## src/rtl/lake_spec_pkg.sv

```systemverilog
// Shared configuration layout for the lake_spec buffer tile: field offsets,
// the decoded configuration struct and the flat-vector decoder.
package lake_spec_pkg;

    localparam int CFG_USED_BITS  = 113;
    localparam int FIELD_W        = 16;

    localparam int RV_MODE_LSB    = 0;
    localparam int WR_COUNT_LSB   = 1;
    localparam int RD_START_LSB   = 17;
    localparam int RD_OFFSET_LSB  = 33;
    localparam int RD_EXTENT0_LSB = 49;
    localparam int RD_STRIDE0_LSB = 65;
    localparam int RD_EXTENT1_LSB = 81;
    localparam int RD_STRIDE1_LSB = 97;

    typedef struct packed {
        logic        rv_mode;
        logic [15:0] wr_count;
        logic [15:0] rd_start;
        logic [15:0] rd_offset;
        logic [15:0] rd_extent0;
        logic [15:0] rd_stride0;
        logic [15:0] rd_extent1;
        logic [15:0] rd_stride1;
    } cfg_t;

    function automatic cfg_t decode_cfg(input logic [CFG_USED_BITS-1:0] bits);
        cfg_t c;
        c.rv_mode    = bits[RV_MODE_LSB];
        c.wr_count   = bits[WR_COUNT_LSB   +: FIELD_W];
        c.rd_start   = bits[RD_START_LSB   +: FIELD_W];
        c.rd_offset  = bits[RD_OFFSET_LSB  +: FIELD_W];
        c.rd_extent0 = bits[RD_EXTENT0_LSB +: FIELD_W];
        c.rd_stride0 = bits[RD_STRIDE0_LSB +: FIELD_W];
        c.rd_extent1 = bits[RD_EXTENT1_LSB +: FIELD_W];
        c.rd_stride1 = bits[RD_STRIDE1_LSB +: FIELD_W];
        return c;
    endfunction

endpackage

```

## src/rtl/lake_spec_addr_gen.sv

```systemverilog
// Two-level affine read-index generator: idx = offset + i0*stride0 + i1*stride1,
// with i0 as the inner loop; step advances one read, done flags an exhausted pattern.
module lake_spec_addr_gen
    import lake_spec_pkg::*;
(
    input  logic        clk,
    input  logic        rst_n,
    input  logic        flush,
    input  logic        step,
    input  logic [15:0] offset,
    input  logic [15:0] extent0,
    input  logic [15:0] stride0,
    input  logic [15:0] extent1,
    input  logic [15:0] stride1,
    output logic [15:0] idx,
    output logic [15:0] base,
    output logic        last_outer,
    output logic        done
);

    logic [15:0] i0_q, i0_d;
    logic [15:0] i1_q, i1_d;
    logic [16:0] i0_next;
    logic [16:0] i1_next;

    always_comb begin
        i0_next    = {1'b0, i0_q} + 17'd1;
        i1_next    = {1'b0, i1_q} + 17'd1;
        base       = offset + i1_q * stride1;
        idx        = base + i0_q * stride0;
        // A zero extent on either loop means the pattern is empty from the start.
        done       = (extent0 == 16'd0) || (extent1 == 16'd0) || (i1_q >= extent1);
        last_outer = i1_next >= {1'b0, extent1};

        i0_d = i0_q;
        i1_d = i1_q;
        if (flush) begin
            i0_d = '0;
            i1_d = '0;
        end else if (step && !done) begin
            if (i0_next >= {1'b0, extent0}) begin
                i0_d = '0;
                i1_d = i1_next[15:0];
            end else begin
                i0_d = i0_next[15:0];
            end
        end
    end

    always_ff @(posedge clk or negedge rst_n) begin
        if (!rst_n) begin
            i0_q <= '0;
            i1_q <= '0;
        end else begin
            i0_q <= i0_d;
            i1_q <= i1_d;
        end
    end

endmodule

```

## src/rtl/lake_spec.sv

```systemverilog
// Circular-SRAM buffer tile: linear writes on port_0, affine-pattern replay on
// port_1, under a fixed cycle schedule or ready/valid flow control.
module lake_spec
    import lake_spec_pkg::*;
#(
    parameter int DATA_WIDTH         = 16,
    parameter int CONFIG_MEMORY_SIZE = 512,
    parameter int MEM_DEPTH          = 64
) (
    input  logic                          clk,
    input  logic                          rst_n,
    input  logic                          flush,
    input  logic [CONFIG_MEMORY_SIZE-1:0] config_memory,
    // Handshake: a word moves on a port in a cycle where valid and ready are
    // both high at the rising edge; in static mode ready/valid follow the schedule.
    input  logic [DATA_WIDTH-1:0]         port_0,
    input  logic                          port_0_valid,
    output logic                          port_0_ready,
    output logic [DATA_WIDTH-1:0]         port_1,
    output logic                          port_1_valid,
    input  logic                          port_1_ready
);

    localparam int AW = $clog2(MEM_DEPTH);

    cfg_t cfg;
    assign cfg = decode_cfg(config_memory[CFG_USED_BITS-1:0]);

    generate
        if (CONFIG_MEMORY_SIZE > CFG_USED_BITS) begin : g_cfg_unused
            logic cfg_unused;
            assign cfg_unused = ^config_memory[CONFIG_MEMORY_SIZE-1:CFG_USED_BITS];
        end
    endgenerate

    logic [DATA_WIDTH-1:0] mem_q [MEM_DEPTH];

    logic [15:0]           wr_idx_q, wr_idx_d;
    logic [15:0]           cycle_q, cycle_d;
    logic [15:0]           out_idx_q, out_idx_d;
    logic [DATA_WIDTH-1:0] out_data_q, out_data_d;
    logic                  out_valid_q, out_valid_d;

    logic [15:0]   idx, base, next_base, floor_idx;
    logic          last_outer, done;
    logic [16:0]   win_limit;
    logic          win_ok, wr_fire, rd_issue, drain;
    logic [AW-1:0] wr_addr, rd_addr;

    lake_spec_addr_gen u_addr_gen (
        .clk        (clk),
        .rst_n      (rst_n),
        .flush      (flush),
        .step       (rd_issue),
        .offset     (cfg.rd_offset),
        .extent0    (cfg.rd_extent0),
        .stride0    (cfg.rd_stride0),
        .extent1    (cfg.rd_extent1),
        .stride1    (cfg.rd_stride1),
        .idx        (idx),
        .base       (base),
        .last_outer (last_outer),
        .done       (done)
    );

    always_comb begin
        wr_addr   = wr_idx_q[AW-1:0];
        rd_addr   = idx[AW-1:0];
        next_base = base + cfg.rd_stride1;

        // Lowest index the consumer may still need: the word parked in the
        // output register, else the next read, capped by the next outer base.
        floor_idx = out_valid_q ? out_idx_q : idx;
        if (!last_outer && (next_base < floor_idx)) begin
            floor_idx = next_base;
        end
        win_limit = {1'b0, floor_idx} + 17'(MEM_DEPTH);
        win_ok    = (done && !out_valid_q) || ({1'b0, wr_idx_q} < win_limit);

        if (cfg.rv_mode) begin
            port_0_ready = (wr_idx_q < cfg.wr_count) && win_ok;
        end else begin
            port_0_ready = cycle_q < cfg.wr_count;
        end
        port_0_ready = port_0_ready && rst_n && !flush;

        wr_fire = port_0_ready && (port_0_valid || !cfg.rv_mode);
        drain   = out_valid_q && port_1_ready;

        if (cfg.rv_mode) begin
            rd_issue = !flush && !done && (idx < wr_idx_q) && (!out_valid_q || port_1_ready);
        end else begin
            rd_issue = !flush && !done && (cycle_q >= cfg.rd_start);
        end

        wr_idx_d = wr_idx_q;
        cycle_d  = cycle_q;
        if (flush) begin
            wr_idx_d = '0;
            cycle_d  = '0;
        end else begin
            if (wr_fire) begin
                wr_idx_d = wr_idx_q + 16'd1;
            end
            if (cycle_q != 16'hFFFF) begin
                cycle_d = cycle_q + 16'd1;
            end
        end

        out_idx_d   = out_idx_q;
        out_data_d  = out_data_q;
        out_valid_d = out_valid_q;
        if (flush) begin
            out_idx_d   = '0;
            out_data_d  = '0;
            out_valid_d = 1'b0;
        end else if (rd_issue) begin
            out_idx_d   = idx;
            out_data_d  = mem_q[rd_addr];
            out_valid_d = 1'b1;
        end else if (!cfg.rv_mode || drain) begin
            out_valid_d = 1'b0;
        end
    end

    // Storage has no reset; a same-edge write and read of one address returns the old word.
    always_ff @(posedge clk) begin
        if (wr_fire) begin
            mem_q[wr_addr] <= port_0;
        end
    end

    always_ff @(posedge clk or negedge rst_n) begin
        if (!rst_n) begin
            wr_idx_q    <= '0;
            cycle_q     <= '0;
            out_idx_q   <= '0;
            out_data_q  <= '0;
            out_valid_q <= 1'b0;
        end else begin
            wr_idx_q    <= wr_idx_d;
            cycle_q     <= cycle_d;
            out_idx_q   <= out_idx_d;
            out_data_q  <= out_data_d;
            out_valid_q <= out_valid_d;
        end
    end

    assign port_1       = out_data_q;
    assign port_1_valid = out_valid_q;

endmodule

```

## config.mk

```make
export PLATFORM = ihp-sg13g2
export DESIGN_NAME = lake_spec
export DESIGN_NICKNAME = d
export VERILOG_FILES = /design/src/rtl/lake_spec_pkg.sv /design/src/rtl/lake_spec_addr_gen.sv /design/src/rtl/lake_spec.sv
export SDC_FILE = /design/constraint.sdc
export NUM_CORES = 2
export LEC_CHECK = 0
export ABC_CLOCK_PERIOD_IN_PS = 17200
export BUFFER_PORTS_ARGS = -buffer_cell sg13g2_buf_2
export CAP_MARGIN = 10
export CELL_PAD_IN_SITES_DETAIL_PLACEMENT = 0
export CELL_PAD_IN_SITES_GLOBAL_PLACEMENT = 2
export CORE_ASPECT_RATIO = 1.2
export CORE_UTILIZATION = 47
export CTS_CLUSTER_DIAMETER = 50
export CTS_CLUSTER_SIZE = 7
export DETAILED_ROUTE_END_ITERATION = 8
export GPL_ROUTABILITY_DRIVEN = 1
export PLACE_DENSITY = 0.86
export REMOVE_ABC_BUFFERS = 1
export SYNTH_ARGS = -nofsm -noshare
export SYNTH_HDL_FRONTEND = slang
export SYNTH_SLANG_ARGS = --single-unit
```

## constraint.sdc

```tcl
create_clock -name clk -period 17.2 [get_ports clk]
set_input_delay 0.86 -clock clk [delete_from_list [all_inputs] [get_ports clk]]
set_output_delay 0.86 -clock clk [all_outputs]
set_load 0.005 [all_outputs]
```

# --- Word level (Yosys, flattened, before mapping) ---
# Memories as Yosys holds them, arrays and structs flattened.
# Cells that the tools add are included.
word_totals:
  ramBits: 1024
  register_bits: 97
  memories: 1
  word_cells: 83
  in_bits: 533
  out_inout_bits: 18
mem_list:
  columns: ["memory", "words", "width", "rd", "rd_ports_with_merged_regs", "wr", "line_no", "text"]
  rows:
  - ["mem_q", 64, 16, 1, 0, 1, "lake_spec.sv:36", "logic [DATA_WIDTH-1:0] mem_q [MEM_DEPTH];"]
classes:
  n_reduce_logical: 32
  n_mul: 2
  n_eq_ne: 1
  muxes: 23
  add_sub_neg: 8
  order_cmp: 9
op_table:
  columns: ["cell", "count"]
  rows:
  - ["$mux W16", 16]
  - ["$lt A16 B16 Y1", 4]
  - ["$add A16 B16 Y16", 3]
  - ["$add A16 B1 Y17 const B", 2]
  - ["$ge A17 B16 Y1", 2]
  - ["$add A16 B1 Y16 const B", 2]
  - ["$ge A16 B16 Y1", 2]
  - ["$logic_not A16 Y1", 2]
  - ["$mul A16 B16 Y16", 2]
  - ["$add A16 B7 Y17 const B", 1]
  - ["$lt A16 B17 Y1", 1]
  - ["$ne A16 B16 Y1 const B", 1]
  - ["$logic_and A1 B1 Y1", 12]
  - ["$reduce_bool A2 Y1", 5]
  - ["$mux W1", 7]
  - ["$logic_or A1 B1 Y1", 6]
  - ["$logic_not A1 Y1", 5]
  - ["$reduce_bool A3 Y1", 1]
  - ["$reduce_and A2 Y1", 1]

# --- Logic depth before layout (Yosys ltp) ---
depth:
  word_depth: 17
  depth_mapped: 59
  mapped_depth_nobuf: 36

# --- Hierarchy ---
# From an unflattened synthesis, not the netlist that was laid out.
unflattened:
  cells_unflattened: 6376
  area_unflattened_um2: 127259.5
modules_own_cells:
  columns: ["module", "seq_area_each_um2", "instances", "cells_each", "area_per_inst_um2"]
  rows:
  - ["lake_spec", 53348.8, 1, 3904, 101309.6]
  - ["lake_spec_addr_gen", 1567.6, 1, 2472, 25949.9]

# --- Worst setup path before layout ---
# Ideal clock, no wire load.
synth_timing:
  path_type: "input-to-output"
  start: "input port config_memory[102]"
  end: "output port port_0_ready"
  arrival_time_ps: 6175
  required_time_ps: 16340
  setup_slack_ps: 10165
  cell_stages: 50
  path_cell_list: "buf_4 > buf_8 > nand2_1 > xor2_1 > xnor2_1 > buf_2 > mux2_1 > nor4_1 > xnor2_1 > buf_2 > a221oi_1 > buf_2 > xor2_1 > xnor2_1 > a221oi_1 > a221oi_1 > buf_4 > o21ai_1 > (+14 left out) > nand2b_1 > a22oi_1 > buf_4 > a21o_1 > buf_8 > a21oi_2 > or2_1 > buf_8 > and3_2 > buf_8 > and3_2 > buf_8 > xnor2_1 > a221oi_1 > a221oi_1 > buf_8 > buf_16 > inv_2"
synth_via:
  elab_chain_cells: 14
synth_lines:
  columns: ["element", "line_no", "text"]
  rows:
  - ["from (decl)", "lake_spec.sv:13", "input logic [CONFIG_MEMORY_SIZE-1:0] config_memory,"]
  - ["$mul A16 B16 Y16", "lake_spec_addr_gen.sv:29", "base = offset + i1_q * stride1;"]
  - ["$add A16 B16 Y16", "lake_spec_addr_gen.sv:29", null]
  - ["$add A16 B16 Y16", "lake_spec_addr_gen.sv:30", "idx = base + i0_q * stride0;"]
  - ["$mux W16", "lake_spec.sv:73", "floor_idx = out_valid_q ? out_idx_q : idx;"]
  - ["$lt A16 B16 Y1", "lake_spec.sv:74", "if (!last_outer && (next_base < floor_idx)) begin"]
  - ["$logic_and A1 B1 Y1", "lake_spec.sv:74", null]
  - ["$mux W16 (*)", "lake_spec.sv:74", null]
  - ["$add A16 B7 Y17 (*)", "lake_spec.sv:77", "win_limit = {1'b0, floor_idx} + 17'(MEM_DEPTH);"]
  - ["$lt A16 B17 Y1 (*)", "lake_spec.sv:78", "win_ok = (done && !out_valid_q) || ({1'b0, wr_idx_q} < win_limit);"]
  - ["$logic_or A1 B1 Y1 (*)", "lake_spec.sv:78", null]
  - ["$logic_and A1 B1 Y1 (*)", "lake_spec.sv:81", "port_0_ready = (wr_idx_q < cfg.wr_count) && win_ok;"]
  - ["$mux W1 (*)", "lake_spec.sv:80", "if (cfg.rv_mode) begin"]
  - ["$logic_and A1 B1 Y1 (*) (2 in a row)", "lake_spec.sv:85", "port_0_ready = port_0_ready && rst_n && !flush;"]
  - ["to (decl)", "lake_spec.sv:18", "output logic port_0_ready,"]
# Every way passes the cells marked *; elsewhere a longest branch is shown, timed or not.

# --- Worst setup path in the final report ---
layout_timing:
  start: "input port config_memory[99]"
  end: "memory mem_q[50][8]"
layout_via:
  elab_chain_cells: 17
layout_lines:
  columns: ["element", "line_no", "text"]
  rows:
  - ["$mul A16 B16 Y16", "lake_spec_addr_gen.sv:29", null]
  - ["$add A16 B16 Y16", "lake_spec_addr_gen.sv:29", null]
  - ["$add A16 B16 Y16", "lake_spec_addr_gen.sv:30", null]
  - ["$mux W16", "lake_spec.sv:73", null]
  - ["$lt A16 B16 Y1", "lake_spec.sv:74", null]
  - ["$logic_and A1 B1 Y1", "lake_spec.sv:74", null]
  - ["$mux W16 (*)", "lake_spec.sv:74", null]
  - ["$add A16 B7 Y17 (*)", "lake_spec.sv:77", null]
  - ["$lt A16 B17 Y1 (*)", "lake_spec.sv:78", null]
  - ["$logic_or A1 B1 Y1 (*)", "lake_spec.sv:78", null]
  - ["$logic_and A1 B1 Y1 (*)", "lake_spec.sv:81", null]
  - ["$mux W1 (*)", "lake_spec.sv:80", null]
  - ["$logic_and A1 B1 Y1 (*) (2 in a row)", "lake_spec.sv:85", null]
  - ["$logic_and A1 B1 Y1 (*)", "lake_spec.sv:87", "wr_fire = port_0_ready && (port_0_valid || !cfg.rv_mode);"]
  - ["$mux W1 (*)", "lake_spec.sv:128", "if (wr_fire) begin"]
  - ["$mux W1 (implied by the code) (*)", "lake_spec.sv:129", "mem_q[wr_addr] <= port_0;"]
  - ["to (decl)", "lake_spec.sv:36", null]
# Marked as above.

==> metrics <==
xor and xnor area share after synthesis 0.0615; summed area of non-filler cells in the final layout 144000 µm²; number of buffers inserted during clock tree synthesis 220; critical path endpoint category flop; reported max-cap violation count 0; Die H 612 µm; count of unique library cells instantiated by Yosys 41; max-slew headroom at the worst pin 0.650; antenna violation net count after detailed routing 0; mean instance size in the synthesized netlist about 19 µm²; path type of the worst setup path input port to flop; area of the die between 300000 and 400000 µm²; Final Critical Period around 10000 ps; cell row count 152; longest individual stage delay on the worst path 760 ps; total of flip-flops plus latches after synthesis approximately 1100; CTS HTree Levels 5; global-route wire length before repair 398000 µm; Setup Fix Bufs, Post-CTS 0; cell with the biggest individual delay on the critical path sg13g2_a221oi_1; sort of element at the start of the critical path input port; number of setup violations in the final report 0; number of iterations in the first detailed-routing pass 5; dominant combinational cell family by area after synthesis multiplexers; outcome complete, but fails checks; top library cells by usage in the layout, fill and taps aside sg13g2_dfrbpq_1 (1121), sg13g2_mux2_1 (1100), sg13g2_tiehi (1024); Root Driver sg13g2_buf_16; DRT Wirelength ~270000 µm; placeable core region between 200000 and 300000 µm²; total of buffers placed on input and output ports 151; yosys warns 1; worst slack after detailed placement 6390 ps; Slew @ Worst Pin around 900 ps; num ports 551; Final Instance Count excl. Fillers between 7000 and 8000; number of placed cells counting well taps between 7000 and 8000; Clock Skews about 21 ps; Worst Path Required around 18000 ps; Overall Global Routing Usage 0.107; Final Hold Violating Endpoints 0; clock-pin slew of the registers on the worst-case setup and hold paths 20 ps; cells resized by post-CTS repair 0; routed wirelength normalized by instance count 34.5 µm; Post-CTS Hold Buffers 0; Initial Util 0.472; via count of the first global-routing pass a little over 50000; unrepaired setup endpoints after global routing no; leakage power roughly 9000 nW; ys flop type sg13g2_dfrbpq_1; Pwr per Cell Area 52.2 nW/µm²; post-route worst setup slack a little under 7000 ps; cell with the most instances on the worst path sg13g2_buf_1; HPWL after detailed placement approximately 210000 µm; fraction of layout cells with a size suffix above 1 0.0605; Synth Cell Area 130000 µm²; Area growth syn-to-layout 10.5%; pins over their slew limit 0; synthesized-area fraction occupied by ao, oa, aoi and oai cells 0.0711; overall die width between 500 and 600 µm; via-per-instance ratio ~6.4; Final Total Pwr roughly 0.0075 W; commonest non-fill, non-tap cell in the layout sg13g2_dfrbpq_1; Clock Path Buffers 4; TritonCTS clock tree done; peak supply drop approximately 1.7 mV; HP Class flop to flop; failing checks fanout limit; number of max-fanout violations in the final report 1; portion of the clock cycle consumed by the worst path in the final layout 0.605; residual overflow from global routing 0; DRC Markers 0; placed cell areas 133000 µm²; data arrival time at the worst-slack endpoint 10720 ps; portion of netlist area occupied by mux cells 0.247; f_max just under 100 MHz; TAP cells 0; simple-gate portion of the synthesized area 0.113; CP delay by family, top compound AO/OA/AOI/OAI gates; clk sinks ~1100; number of nets in the layout ~8300; Cells after Synth approximately 6700; First DRT Iteration DRCs between 2000 and 3000; part of the Yosys area used for sequential elements 0.421; Placer Congestion around 0.49; maximum number of pins on one net before global-route repair 17; number of antenna violations at the first check in global routing 15; clock latency on the worst-skew pair around 430 ps; vias 50100; peak fanout along the critical path 8; number of filler cells placed in the layout roughly 15000; Crit path buffers/inverters 10
## stage by stage
step	utilization	hold WS [ps]	setup TNS, ps
after floorplan	-	270	-25700
after CTS	0.522	291	0
after global placement	0.482	281	0
after global routing	0.522	308	0
final	0.522	294	0
after detailed placement	0.482	284	0
## kinds of logic (layout without fill, tap and decap cells)
group | after synthesis | after routing
compound gates | 905 | 905
xor+xnor | 553 | 553
buf+inv | 1031 | 1161
flops | 1121 | 1121
mux | 1421 | 1421
other cells | 1 | 1025
simple gates | 1664 | 1664
## worst reg2reg max path, delay by kind of cell (launching register included)
kind	cells	stage delay, ps
AO/OA/AOI/OAI	11	3370
XOR/XNOR	11	2430
buffers and inverters	7	1670
flip-flops	1	250
multiplexers	3	610
AND/OR/NAND/NOR	10	1570
## cell type report
cell class | count | area, µm² | share of cell area
Tie cell | 1024 | 7430 | 0.0516
Multi-Input combinational cell | 4543 | 64200 | 0.446
Sequential cell | 1121 | 54900 | 0.381
Inverter | 138 | 757 | 0.00525
Clock buffer | 242 | 10800 | 0.0753
Timing Repair Buffer | 761 | 5800 | 0.0402
Antenna cell | 1 | 5.44 | 0.0000378
Clock inverter | 20 | 123 | 0.000856
## synthesized netlist by cell type (5+ instances only)
cell             count  share of area
sg13g2_or4_1        10         0.0011
sg13g2_and3_1       22         0.0021
sg13g2_a22oi_1      75         0.0062
sg13g2_nand4_1      51         0.0043
sg13g2_nor3_1       88         0.0061
sg13g2_nand3_1     120         0.0083
sg13g2_nor4_2       34         0.0057
sg13g2_buf_4        85         0.0095
sg13g2_xnor2_1     433          0.048
sg13g2_buf_1       553          0.031
sg13g2_nor2_1      273          0.015
sg13g2_mux4_1      320          0.093
sg13g2_nor4_1       42         0.0035
sg13g2_nand2_2      14         0.0012
sg13g2_nor2_2        5        0.00042
sg13g2_dfrbpq_1   1121           0.42
sg13g2_buf_16       35          0.012
sg13g2_nand2_1     531          0.030
sg13g2_or3_1        25         0.0024
sg13g2_and2_1      126         0.0088
sg13g2_a221oi_1     90          0.010
sg13g2_a21oi_1     245          0.017
sg13g2_buf_2       101         0.0070
sg13g2_nor3_2        7        0.00088
sg13g2_inv_1       135         0.0056
sg13g2_a21o_1      107          0.010
sg13g2_nand3b_1     23         0.0022
sg13g2_and4_1       16         0.0018
sg13g2_o21ai_1     379          0.026
sg13g2_xor2_1      120          0.013
sg13g2_a21oi_2       9         0.0010
sg13g2_mux2_1     1100           0.15
sg13g2_nor2b_1      94         0.0065
sg13g2_buf_8       119          0.022
sg13g2_or2_1        81         0.0056
sg13g2_nand2b_1     99         0.0069
## registers in the layout, indices dropped and copies added (netlist names)
signal / count
cycle_q: 16
mem_q: 1024
out_idx_q: 16
port_1: 16
port_1_valid: 1
u_addr_gen.i0_q: 16
u_addr_gen.i1_q: 16
wr_idx_q: 16
## metal layers
metal	global-route usage	wire, µm	vias to the layer above
Metal5	0	203	-
Metal1	-	-	25800
Metal2	0.267	148000	23400
Metal3	0.167	115000	873
Metal4	0.00477	8270	30
## path summary, 6_finish.rpt
check,slack (ps),cells past startpoint,end,start
max in group asynchronous,15020,6,port_1[13],rst_n
setup reg to reg,7190,42,mem_q[50][8],u_addr_gen.i1_q[0]
hold / removal,290,2,port_1[6],port_1[6]
min in group asynchronous,740,1,u_addr_gen.i0_q[3],rst_n
setup / recovery,6790,45,mem_q[50][8],config_memory[99]
hold reg to reg,290,2,port_1[6],port_1[6]
## power by group
group / internal [W] / total, W / switching (W)
Clock: 0.00202 / 0.00293 / 0.000897
Sequential: 0.00361 / 0.00363 / 0.0000205
Combinational: 0.000480 / 0.000966 / 0.000486
Total: 0.00611 / 0.00753 / 0.00140
(Power assumes the default switching activity.)
